`src/rtl/dmem_dump_reader_pkg.sv`:
```
// Shared types for the post-run data memory dump reader.
package dump_pack;

    typedef enum logic [1:0] {
        IDLE,
        READ,
        DRAIN,
        DONE
    } dump_state_t;

    localparam int unsigned DUMP_BUF_DEPTH = 2;

endpackage

```
`src/rtl/skid_fifo2.sv`:
```
// Two-entry valid/ready FIFO carrying a {last, data} payload, with occupancy exported so the
// producer can keep reads in flight without ever overflowing it.
module skid_fifo2 #(
    parameter int unsigned W = 9
) (
    input  logic         clk,
    input  logic         rst,
    input  logic         push,
    input  logic [W-1:0] push_data,
    input  logic         pop,
    output logic [W-1:0] head,
    output logic         valid,
    output logic [1:0]   occupancy
);

    logic [W-1:0] ent_q [2];
    logic         rd_ptr_q;
    logic         wr_ptr_q;
    logic [1:0]   cnt_q;
    logic         do_push;
    logic         do_pop;

    assign do_pop  = pop & valid;
    // A full buffer still takes a push when the head leaves in the same cycle.
    assign do_push = push & ((cnt_q != 2'd2) | do_pop);

    always_ff @(posedge clk or posedge rst) begin
        if (rst) begin
            ent_q[0] <= '0;
            ent_q[1] <= '0;
            rd_ptr_q <= 1'b0;
            wr_ptr_q <= 1'b0;
            cnt_q    <= 2'd0;
        end else begin
            if (do_push) begin
                ent_q[wr_ptr_q] <= push_data;
                wr_ptr_q        <= ~wr_ptr_q;
            end
            if (do_pop) begin
                rd_ptr_q <= ~rd_ptr_q;
            end
            cnt_q <= cnt_q + {1'b0, do_push} - {1'b0, do_pop};
        end
    end

    assign head      = ent_q[rd_ptr_q];
    assign valid     = (cnt_q != 2'd0);
    assign occupancy = cnt_q;

endmodule

```
`src/rtl/dmem_dump_reader.sv`:
```
// Post-run data memory dump: on a rising cpu_done edge, reads a window of words in address
// order over the shared read port and streams them out on a valid/ready byte interface.
module dmem_dump_reader
    import dump_pack::*;
#(
    parameter int unsigned AW = 8,
    parameter int unsigned DW = 8
) (
    input  logic          clk,
    input  logic          start,
    input  logic          cpu_done,
    input  logic [AW-1:0] base_addr,
    input  logic [AW:0]   count,
    output logic          mem_rd_en,
    output logic [AW-1:0] mem_addr,
    input  logic [DW-1:0] mem_rdata,
    output logic [DW-1:0] dout,
    output logic          dout_valid,
    input  logic          dout_ready,
    output logic          dout_last,
    output logic          dump_busy,
    output logic          dump_done
);

    dump_state_t   state_q;
    logic          cpu_done_q;
    logic [AW-1:0] addr_q;
    logic [AW:0]   remain_q;
    logic          rd_pend_q;
    logic          rd_pend_last_q;

    logic [1:0]    buf_occ;
    logic [2:0]    occ;
    logic [DW:0]   head;
    logic          pop;
    logic          issue;
    logic          last_issue;
    logic          trigger;

    assign pop = dout_valid & dout_ready;
    // Occupancy as it stands after this cycle's transfer, so a departing word admits a new
    // read in the same cycle and a held-ready sink sees one word per cycle.
    assign occ        = {1'b0, buf_occ} + {2'b00, rd_pend_q} - {2'b00, pop};
    assign issue      = (state_q == READ) && (occ < 3'(DUMP_BUF_DEPTH));
    assign last_issue = (remain_q == (AW+1)'(1));
    assign trigger    = cpu_done & ~cpu_done_q;

    assign mem_rd_en = issue;
    assign mem_addr  = addr_q;

    always_ff @(posedge clk or posedge start) begin
        if (start) begin
            state_q        <= IDLE;
            cpu_done_q     <= 1'b0;
            addr_q         <= '0;
            remain_q       <= '0;
            rd_pend_q      <= 1'b0;
            rd_pend_last_q <= 1'b0;
            dump_busy      <= 1'b0;
            dump_done      <= 1'b0;
        end else begin
            cpu_done_q     <= cpu_done;
            rd_pend_q      <= issue;
            rd_pend_last_q <= issue & last_issue;
            case (state_q)
                IDLE: begin
                    if (trigger) begin
                        if (count == '0) begin
                            state_q   <= DONE;
                            dump_done <= 1'b1;
                        end else begin
                            state_q   <= READ;
                            addr_q    <= base_addr;
                            remain_q  <= count;
                            dump_busy <= 1'b1;
                        end
                    end
                end
                READ: begin
                    if (issue) begin
                        addr_q   <= addr_q + AW'(1);
                        remain_q <= remain_q - (AW+1)'(1);
                        if (last_issue) begin
                            state_q <= DRAIN;
                        end
                    end
                end
                DRAIN: begin
                    if (occ == 3'd0) begin
                        state_q   <= DONE;
                        dump_busy <= 1'b0;
                        dump_done <= 1'b1;
                    end
                end
                DONE: begin
                    state_q <= DONE;
                end
                default: begin
                    state_q <= IDLE;
                end
            endcase
        end
    end

    // Read data lands one cycle after the strobe and is captured with its last tag.
    skid_fifo2 #(
        .W(DW + 1)
    ) u_buf (
        .clk       (clk),
        .rst       (start),
        .push      (rd_pend_q),
        .push_data ({rd_pend_last_q, mem_rdata}),
        .pop       (dout_ready),
        .head      (head),
        .valid     (dout_valid),
        .occupancy (buf_occ)
    );

    assign dout      = head[DW-1:0];
    assign dout_last = dout_valid & head[DW];

endmodule

```
`config.mk`:
```
export PLATFORM = ihp-sg13g2
export DESIGN_NAME = dmem_dump_reader
export DESIGN_NICKNAME = d
export VERILOG_FILES = /design/src/rtl/dmem_dump_reader_pkg.sv /design/src/rtl/skid_fifo2.sv /design/src/rtl/dmem_dump_reader.sv
export SDC_FILE = /design/constraint.sdc
export NUM_CORES = 1
export LEC_CHECK = 0
export ABC_AREA = 1
export CAP_MARGIN = 20
export CORE_MARGIN = 24
export CORE_UTILIZATION = 45
export DETAILED_ROUTE_END_ITERATION = 7
export DONT_BUFFER_PORTS = 1
export HOLD_SLACK_MARGIN = 0.02
export PLACE_DENSITY = 0.74
export SLEW_MARGIN = 10
export SYNTH_ARGS = -nofsm -noshare
export SYNTH_HDL_FRONTEND = slang
export SYNTH_SLANG_ARGS = --single-unit
```
`constraint.sdc`:
```
create_clock -name clk -period 1.38 [get_ports clk]
set_clock_uncertainty 0.1 [all_clocks]
set_input_delay 0.138 -clock clk [delete_from_list [all_inputs] [get_ports clk]]
set_output_delay 0.138 -clock clk [all_outputs]
set_load 0.05 [all_outputs]
```
# Word-level counts from Yosys, hierarchy flattened
# Cells that the tools add are included.
# totals
register_bits	46
# op_classes
add_sub_neg	6
n_lt_le_gt_ge	4
n_eq_ne	11
muxes	28
n_bitwise	11
n_reduce_logical	12
# op_table
operator	n
2-to-1 mux 9 bit	7
2-to-1 mux 8 bit	3
bitwise mux 18 bit	1
case mux 9 bit (2 select lines)	1
case mux 8 bit (2 select lines)	1
AND reduction 4 bit	4
inequality test 2 bit (second input constant)	7
2-to-1 mux 2 bit	5
demux 9 bit (select 1 bit)	1
equality test 9 x 1 -> 1 bit (second input constant)	1
zero test 9 bit	1
subtractor 9 x 1 -> 9 bit (second input constant)	1
adder 8 x 1 -> 8 bit (second input constant)	1
case mux 2 bit (4 select lines)	1
2-to-1 mux 1 bit	6
nonzero test 2 bit	3
AND 1 bit	5
equality test 2 bit (second input constant)	2
>= comparator 2 bit (second input constant)	2
NOT 1 -> 2 bit	2
case mux 1 bit (2 select lines)	2
adder 2 x 1 -> 3 bit	1
zero test 3 bit	1
less-than comparator 3 x 2 -> 1 bit (second input constant)	1
other kinds (9)	12

# Logic depth before layout (Yosys ltp)
# Gate-level depths: netlist (run 1).
# logic_depth
word_depth	7
depth_mapped	9
mapped_depth_nobuf	9

# By module
# Synthesis (run 1) repeated with hierarchy kept, for this count alone.
# hier_totals
hier_cells	333
hier_area_um2	4652.0
# modules_own_cells
module	instances	cells_per_inst	area_each_um2
dmem_dump_reader	1	224	2765.1
skid_fifo2	1	109	1887.0

# Worst setup path before layout (run 1)
# Ideal clock, no wire load.
# synth_path
kind	register to register
startpoint	reg addr_q[0], in the netlist mem_addr[0]
endpoint	reg addr_q[7], in the netlist mem_addr[7]
setup_time_ps	119
t_arrival_ps	1003
required_ps	1161
path_slack_ps	158
stages_incl_launch_ff	8
synth_period_minus_slack_ps	1222
cell_sequence	dfrbpq_1 -> nand2_1 -> nor3_1 -> nand4_1 -> nor2_1 -> nor2_1 -> nor2_1 -> nor2_1
# synth_via
elab_chain_cells	3
# synth_lines
item	line	rtl
from (decl)	dmem_dump_reader.sv:27	logic [AW-1:0] addr_q;
from (signal assigned)	dmem_dump_reader.sv:73	addr_q <= base_addr;
from (signal assigned)	dmem_dump_reader.sv:81	addr_q <= addr_q + AW'(1);
adder 8 x 1 -> 8 bit	dmem_dump_reader.sv:81	
2-to-1 mux 8 bit	dmem_dump_reader.sv:80	if (issue) begin
case mux 8 bit (2 select lines)	dmem_dump_reader.sv:65	case (state_q)
# No other way between the ends. The select of a mux whose other input is x is not followed.
# A chain may end at the register's enable or synchronous reset.

# Worst setup path in the final report (run 1)
# layout_path
startpoint	in dout_ready
endpoint	reg addr_q[1], in the netlist mem_addr[1]
# layout_via
elab_chain_cells	6
# layout_lines
item	line	rtl
from (decl)	dmem_dump_reader.sv:19	input logic dout_ready,
AND 1 bit	dmem_dump_reader.sv:40	assign pop = dout_valid & dout_ready;
subtractor 3 x 1 -> 3 bit	dmem_dump_reader.sv:43	assign occ = {1'b0, buf_occ} + {2'b00, rd_pend_q} - {2'b00, pop};
less-than comparator 3 x 2 -> 1 bit	dmem_dump_reader.sv:44	assign issue = (state_q == READ) && (occ < 3'(DUMP_BUF_DEPTH));
logical AND 1 bit	dmem_dump_reader.sv:44	
inequality test 2 bit (no line)	--	
AND reduction 4 bit (no line)	--	
# No other way between the ends.

==> flow_summary.yaml, run 1 <==
global_routing:
  grt_pass1_vias: 2109
  grt_max_degree: 9
  grt_overflow_total: 0
  grtUsageTotal_pct: 5.240
  antenna_found_initial: 0
  grt_pass1_wl_mm: 12.62
floorplanning:
  core_area_mm2: 0.009299
  nWellTaps: 0
  start_util_pct: 47.26
  die_h_um: 146.8
  dieArea_mm2: 0.02156
  num_io_pins: 50
  die_w_um: 146.8
  rows: 25
worst_setup_path:
  reg2reg_depth: 9
  critPathLaunchType: "primary input"
  crit_start: "dout_ready"
  r2r_end: "mem_addr[1]"
  r2r_setup_slack_ns: 0.15
  max_stage_delay_ns: 0.36
  path_class: "in2reg"
  slowest_stage: "dlygate4sd3_1"
  cp_top_family: "buffers and inverters"
  end_kind: "flip-flop"
  path_max_fanout: 7
  r2r_start: "u_buf.occupancy[0]"
  path_cells: "dlygate4sd3_1, nand3_1, nand2_2, nand2_2, nand3_1, buf_2, nand2_2, buf_2, o21ai_1"
  critPathRequiredTime_ns: 1.38
  critPathArrivalTime_ns: 1.26
  worst-path-buf-inv: 3
  crit_top_cell: "nand2_2"
synthesis:
  synth_xor_area_share_pct: 2.642
  yosysTopAreaCellShare_pct: 51.28
  yosys.area_share.simple_pct: 24.11
  syn_nets: 324
  syn_area_per_cell_um2: 14.90
  ys_warn_count: 1
  syn_inst: 295
  ys_seq_elements: 46
  yosys.area.top_type: "dfrbpq_1"
  synthMuxAreaShare_pct: 3.716
  ys_types: 29
  synth_comb_area_leader: "simple AND/OR/NAND/NOR gates"
  ys_seq_area_share_pct: 51.28
  syn_area_mm2: 0.004394
  synth.area.top_cells: "dfrbpq_1, nand2_1, o21ai_1, inv_1, nor2_1"
  synth-compound-area-share_pct: 10.82
sta:
  finalSetupViolations: 0
  finalHoldViolations: 0
  max-slew-margin-rel_pct: 88.55
  final.setup.tns_ns: 0
  tightest_slew_ns: 0.2871
  fin_crit_ns: 1.262
  drv_fanout: 0
  clock.fmax_ghz: 0.7926
  finalCritPeriodShare_pct: 91.43
  rsz0062_at_grt: "false"
  slew_viol_final: 0
  hold_slack_ns: 0.03337
hold_path:
  hp-class: "in2reg"
  hold_depth: 4
  min_to: "mem_addr[3]"
  worstHoldStart: "base_addr[3]"
final_layout:
  mostFrequentLayoutCells: "nand2_1, dfrbpq_1, inv_1, o21ai_1, buf_1"
  nets: 399
  synthToLayoutAreaGrowth_pct: 19.24
  final_cells: 370
  antennaDiodeCount: 0
  mostFrequentLayoutCell: "nand2_1"
  design_area_mm2: 0.005240
  drive_gt1_share_pct: 8.378
pwr:
  p_leak_uw: 0.2840
  p_total_uw: 4727
  ir_drop_v: 0.01215
  power.density_mw_per_mm2: 902.2
drt:
  vias: 1985
  drtIter0Drc: 108
  drc_errors: 0
  ant_nets: 0
  wl_mm: 8.076
  firstDrtPassIters: 4
  post_drt_wl_per_cell_um: 21.83
  viasPerCell: 5.365
clock_network:
  numCtsBuffers: 9
  clock-sinks: 46
  cts-root-buf: "buf_4"
  insertion_delay_ns: 0.23
  cts_tree: "built"
  clockBufferDepth: 2
  cts_htree_levels: 3
  clk_pin_slew_ns: 0.04
place:
  dp.cells: 330
  port_buffers: 0
  gp_congestion: 0.5178
  placedInstanceArea_mm2: 0.004612
  dp_hpwl_mm: 6.268
status:
  status: "complete, no violations"
flow_run:
  max_cap_violations: 0
## how the worst max path moves through the flow
stage                  end  cells past startpoint
3_5_place_dp   remain_q[1]                      7
3_3_place_gp   mem_addr[6]                      8
5_1_grt        remain_q[1]                      9
6_report       mem_addr[1]                      9
2_1_floorplan   cpu_done_q                      1
4_1_cts          mem_rd_en                      6
## metal layers
layer / GRT usage, % / routed length (um)
Metal3: 8.337 / 3588
Metal5: 0 / 0
Metal2: 13.17 / 4382
Metal4: 0 / 105
## worst min-delay path, delay by kind of cell
kind | cells | cell delay (ns)
AO/OA/AOI/OAI | 2 | 0.11
buffers and inverters | 1 | 0.03
AND/OR/NAND/NOR | 1 | 0.05
## stage by stage
| stage | utilization, % | worst slack (ns) |
|---|---|---|
| 6_report | 56.35 | 0.1183 |
| 4_1_cts | 55.88 | 0.001838 |
| 3_3_place_gp | 49.60 | 0.08537 |
| 3_5_place_dp | 49.60 | 0.07951 |
| 5_1_grt | 56.35 | 0.004145 |
| 2_1_floorplan | - | 0.1308 |
## power breakdown
group	switching (uW)	internal, uW	total [uW]
Clock	278	244	522
Combinational	980	496	1480
Sequential	236	2490	2730
## logic make-up (layout without fill, tap and decap cells)
family / count (synthesis) / after routing
compound gates: 51 / 51
buf+inv: 48 / 123
simple gates: 133 / 133
mux: 9 / 9
xor+xnor: 8 / 8
flops: 46 / 46
## final cells by class
class / instances / area, um2
clock inverters: 2 / 10.89
fillers: 513 / 4059
inverters: 39 / 221.4
flip-flops and latches: 46 / 2253
multi-input cells: 201 / 1818
repair buffers: 73 / 805.6
clock buffers: 9 / 130.6
## cell usage after synthesis
cell type,instances
nand2_1,72
nor2_2,2
nor4_1,1
a21oi_1,9
nor2b_1,3
nor2_1,25
inv_4,1
nand4_1,2
mux2_1,9
dfrbpq_1,46
a21o_1,1
and2_1,1
nor3_1,3
buf_1,3
nor2b_2,1
nor3_2,1
inv_2,2
nand3_1,12
buf_8,2
xnor2_1,4
xor2_1,4
nand2_2,3
a22oi_1,2
buf_2,4
nand2b_1,6
a221oi_1,1
nand3b_1,1
o21ai_1,38
inv_1,36
## sequential cells by signal, indices dropped and copies added (netlist names)
register,cells
rd_pend_last_q,1
u_buf.ent_q,18
mem_addr,8
state_q,2
u_buf.rd_ptr_q,1
remain_q,9
dump_busy,1
u_buf.occupancy,2
u_buf.wr_ptr_q,1
dump_done,1
cpu_done_q,1
rd_pend_q,1
## what timing repair did
| item | CTS | global route |
|---|---|---|
| hold buffers | 27 | 0 |
| gates resized for setup | 1 | 10 |
| pin swaps | 0 | 1 |
| gates cloned | 0 | 0 |
| endpoints found under the hold margin | 36 | 0 |
| endpoints found under the setup margin | 1 | 17 |
| setup buffers | 0 | 2 |
Power figures use the tool's default switching activity.
==> inputs of run 2 (changes only) <==
- CORE_UTILIZATION: 45 -> 62
- PLACE_DENSITY: 0.74 -> 0.93
==> run 2 against run 1 <==
Clock power rose by 2%; routed wire length rose by 5.7%; sequential cell count did not move; via count rose by 8.5%.
==> flow_summary.yaml, run 2 (synthesis gave the netlist of run 1 again) <==
global_routing:
  grt_pass1_wl_mm: 13.27
  grt_overflow_total: 0
  antenna_found_initial: 0
  grt_max_degree: 9
  grtUsageTotal_pct: 6.646
  grt_pass1_vias: 2062
drt:
  dr_wl_metal3_mm: 3.509
  ant_nets: 0
  wl_metal4_um: 160
  drc_errors: 0
  firstDrtPassIters: 4
  post_drt_wl_per_cell_um: 23.26
  viasPerCell: 5.866
  vias: 2153
  wl_mm: 8.536
  wl_metal2_mm: 4.866
  drtIter0Drc: 169
final_layout:
  antennaDiodeCount: 0
  mostFrequentLayoutCell: "nand2_1"
  nets: 396
  mostFrequentLayoutCells: "nand2_1, dfrbpq_1, inv_1, o21ai_1, buf_1"
  synthToLayoutAreaGrowth_pct: 17.96
  largest_reg_flops: 18
  drive_gt1_share_pct: 8.174
  top_register: "u_buf.ent_q"
  finish.utilization_pct: 77.74
  final_cells: 367
clock_network:
  insertion_delay_ns: 0.22
  clk_pin_slew_ns: 0.04
  clock-sinks: 46
  cts-root-buf: "buf_4"
  clockBufferDepth: 2
  cts_htree_levels: 3
  numCtsBuffers: 9
  cts_tree: "built"
floorplanning:
  num_io_pins: 50
  nWellTaps: 0
  die_w_um: 132.2
  rows: 21
  start_util_pct: 65.90
  die_h_um: 132.2
  dieArea_mm2: 0.01747
  core_area_mm2: 0.006668
pwr:
  ir_drop_v: 0.007017
  p_leak_uw: 0.1307
  power.density_mw_per_mm2: 919.1
  p_total_uw: 4765
status:
  status: "complete, no violations"
worst_setup_path:
  critPathRequiredTime_ns: 1.14
  path_cells: "buf_1, nand2_1, o21ai_1, buf_1"
  path_class: "reg2out"
  crit_top_cell: "buf_1"
  end_kind: "output pin"
  worst-path-buf-inv: 2
  max_stage_delay_ns: 0.30
  cp_top_family: "buffers and inverters"
  path_max_fanout: 8
  critPathLaunchType: "flip-flop"
  slowest_stage: "dfrbpq_1"
  critPathArrivalTime_ns: 1.05
sta:
  drv_fanout: 0
  finalSetupViolations: 0
  finalHoldViolations: 0
  final.setup.tns_ns: 0
  clock.fmax_ghz: 0.7772
  max-slew-margin-rel_pct: 89.07
  fin_crit_ns: 1.287
  finalCritPeriodShare_pct: 93.23
  tightest_slew_ns: 0.2740
  hold_slack_ns: 0.03262
  slew_viol_final: 0
place:
  dp_hpwl_mm: 6.194
  dp.cells: 330
  gp_congestion: 0.5146
  port_buffers: 0
hold_path:
  hp-class: "in2reg"
flow_run:
  max_cap_violations: 0
-- run 2: changes by cell type in the layout (fill, tap and decap cells not counted) --
cell,previous run,this run
dlygate4sd3_1,27,24
buf_1,35,36
buf_4,11,10
-- run 2: layout make-up --
class                   count  area (um2)
clock buffers               9       130.6
clock inverters             2       10.89
fillers                   265        1484
inverters                  39       221.4
multi-input cells         201        1818
flip-flops and latches     46        2253
repair buffers             70       749.3
-- run 2: path summary, 6_finish.rpt --
path | startpoint | cells after the start | slack (ns) | endpoint
max in group asynchronous | start | 3 | 0.69 | u_buf.ent_q[8]
setup / recovery | u_buf.rd_ptr_q | 4 | 0.09 | dout[6]
hold / removal | base_addr[6] | 4 | 0.03 | mem_addr[6]
min in group asynchronous | start | 1 | 0.09 | remain_q[6]
hold reg to reg | rd_pend_last_q | 2 | 0.20 | u_buf.ent_q[8]
setup reg to reg | u_buf.occupancy[0] | 10 | 0.09 | mem_addr[7]
-- run 2: timing repair --
item	4_1_cts	5_1_grt
hold endpoints to repair	32	0
hold buffers	24	0
setup buffers	0	2
pin swaps	1	1
gates resized for setup	0	8
endpoints found under the setup margin	1	16
-- run 2: worst reg2reg max path, delay by kind of cell, from the launching register on --
family	cells	stage delay, ns
simple gates	6	0.50
flops	1	0.22
compound gates	1	0.07
buf+inv	3	0.28
-- run 2: where the power goes --
part	internal (uW)	switching [uW]
logic	475	976
clock network	244	289
registers	2490	287
total	3210	1550
-- run 2: layer usage --
layer,part of all wire [%],GRT usage [%],up-vias
Metal5,0,0,-
Metal1,-,-,1120
Metal2,57,17.34,984
Metal4,1.9,0,0
Metal3,41,10.08,49
-- run 2: per-stage QoR --
stage / setup slack, ns / cell area [um2]
after floorplan: 0.1308 / 4394
after global routing: -0.008864 / 5184
after detailed placement: 0.05513 / 4619
final: 0.09340 / 5184
after CTS: 0.001468 / 5153
after global placement: 0.1739 / 4619
==> inputs of run 3 (changes only) <==
- CORE_UTILIZATION: 62 -> 40
- PLACE_DENSITY: 0.93 -> 0.68
==> run 3 against run 2 <==
Utilization is 29 points lower; final area increased by 0.49%; via count shrank 2.8%; final cell count decreased by 0.54%; global-route usage decreased by 1.5 points; clock power is essentially flat; first-iteration DRC count down 49%; sequential share of layout area fell by 0.14 points; die area rose by 34%; critical path depth grew 2.
==> flow_summary.yaml, run 3 (synthesis gave the netlist of run 1 again) <==
worst_setup_path:
  critPathLaunchType: "primary input"
  critPathArrivalTime_ns: 1.07
  slowest_stage: "dlygate4sd3_1"
  critPathRequiredTime_ns: 1.14
  path_class: "in2out"
  crit_top_cell: "nand3_1"
  end_kind: "output pin"
  path_cells: "dlygate4sd3_1, nand3_1, nand2_1, nand3_1, inv_2, buf_8"
  max_stage_delay_ns: 0.37
  path_max_fanout: 4
floorplanning:
  nWellTaps: 0
  dieArea_mm2: 0.02335
  num_io_pins: 50
  start_util_pct: 41.15
  rows: 27
  die_h_um: 152.8
  core_area_mm2: 0.01068
  die_w_um: 152.8
clock_network:
  cts_htree_levels: 3
  cts_tree: "built"
  clockBufferDepth: 2
  insertion_delay_ns: 0.23
  cts-root-buf: "buf_4"
  numCtsBuffers: 9
  clk_pin_slew_ns: 0.04
  postCtsSetupBuffers: 0
  clock-sinks: 46
pwr:
  p_leak_uw: 0.3665
  power.density_mw_per_mm2: 909.8
  ir_drop_v: 0.009240
global_routing:
  grtUsageTotal_pct: 5.141
  grt_overflow_total: 0
  grt_pass1_vias: 2157
  grt_pass1_wl_mm: 13.53
  antenna_found_initial: 0
  grt_max_degree: 9
place:
  dp_hpwl_mm: 6.451
  dp.cells: 327
  port_buffers: 0
  gp_congestion: 0.5299
  placedInstanceArea_mm2: 0.004612
sta:
  tightest_slew_ns: 0.5656
  fin_crit_ns: 1.312
  drv_fanout: 0
  max-slew-margin-rel_pct: 77.44
  finalSetupViolations: 0
  clock.fmax_ghz: 0.7621
  finalCritPeriodShare_pct: 95.09
  slew_viol_final: 0
  finalHoldViolations: 0
drt:
  vias: 2092
  wl_metal2_mm: 4.465
  ant_nets: 0
  wl_metal4_um: 144
  post_drt_wl_per_cell_um: 23.11
  viasPerCell: 5.732
  firstDrtPassIters: 4
  wl_mm: 8.436
  dr_wl_metal3_mm: 3.823
  drc_errors: 0
  drtIter0Drc: 87
final_layout:
  largest_reg_flops: 18
  mostFrequentLayoutCells: "nand2_1, dfrbpq_1, o21ai_1"
  drive_gt1_share_pct: 9.041
  top_register: "u_buf.ent_q"
  antennaDiodeCount: 0
  nets: 394
  fillers: 647
  synthToLayoutAreaGrowth_pct: 18.54
  final_cells: 365
  design_area_mm2: 0.005209
  mostFrequentLayoutCell: "nand2_1"
status:
  status: "complete, no violations"
hold_path:
  hp-class: "in2reg"
flow_run:
  max_cap_violations: 0
[run 3: changes by cell type in the layout (fill, tap and decap cells not counted), sizes merged]
cell         before  now
buf              55   50
dlygate4sd3      24   27
[run 3: worst max-delay path, delay by kind of cell]
family | cells | cell delay (ns)
buffers and inverters | 3 | 0.56
AND/OR/NAND/NOR | 3 | 0.37
[run 3: timing repair]
action                                  CTS  global route
endpoints found under the setup margin    0             8
hold buffers                             27             0
endpoints found under the hold margin    35             0
gates resized for setup                   0             8
[run 3: routing by layer]
metal | track usage (%) | vias to the layer above | share of wire [%]
Metal4 | 0 | 2 | 1.7
Metal2 | 13.06 | 939 | 53
Metal1 | - | 1115 | -
Metal3 | 8.063 | 36 | 45
Metal5 | 0 | - | 0.024
[run 3: through the flow]
stage	util (%)	TNS, ns	hold WS (ns)	total power (uW)	worst slack (ns)
detailed placement	43.19	0	0.07114	4161	0.1207
CTS	48.64	0	0.02787	4753	0.01533
finish	48.78	0	0.04038	4739	0.06775
global placement	43.19	0	0.07110	4137	0.1417
global route	48.78	-0.01816	0.03523	5002	-0.01343
floorplan	-	0	0.07023	3807	0.1308
[run 3: area by class of cell]
| class | count | area, um2 | share of cell area, % |
|---|---|---|---|
| multi-input combinational | 201 | 1814 | 34.83 |
| clock inverter | 2 | 10.89 | 0.2090 |
| inverter | 39 | 223.2 | 4.284 |
| clock buffer | 9 | 130.6 | 2.508 |
| timing repair buffer | 68 | 772.9 | 14.84 |
| sequential | 46 | 2257 | 43.33 |
[run 3: final timing paths]
path / slack, ns / startpoint / depth (start not counted) / endpoint
min: 0.04 / cpu_done / 4 / dump_busy
max in group asynchronous: 0.72 / start / 3 / u_buf.ent_q[15]
max: 0.07 / dout_ready / 6 / mem_rd_en
min in group asynchronous: 0.07 / start / 1 / mem_addr[2]
min reg2reg: 0.20 / rd_pend_last_q / 2 / u_buf.ent_q[8]
max reg2reg: 0.11 / u_buf.occupancy[0] / 8 / remain_q[7]
[run 3: where the power goes]
group / internal [uW] / switching [uW] / total [uW]
combinational: 484 / 958 / 1440
sequential: 2500 / 270 / 2770
clock: 244 / 286 / 531
total: 3220 / 1510 / 4740
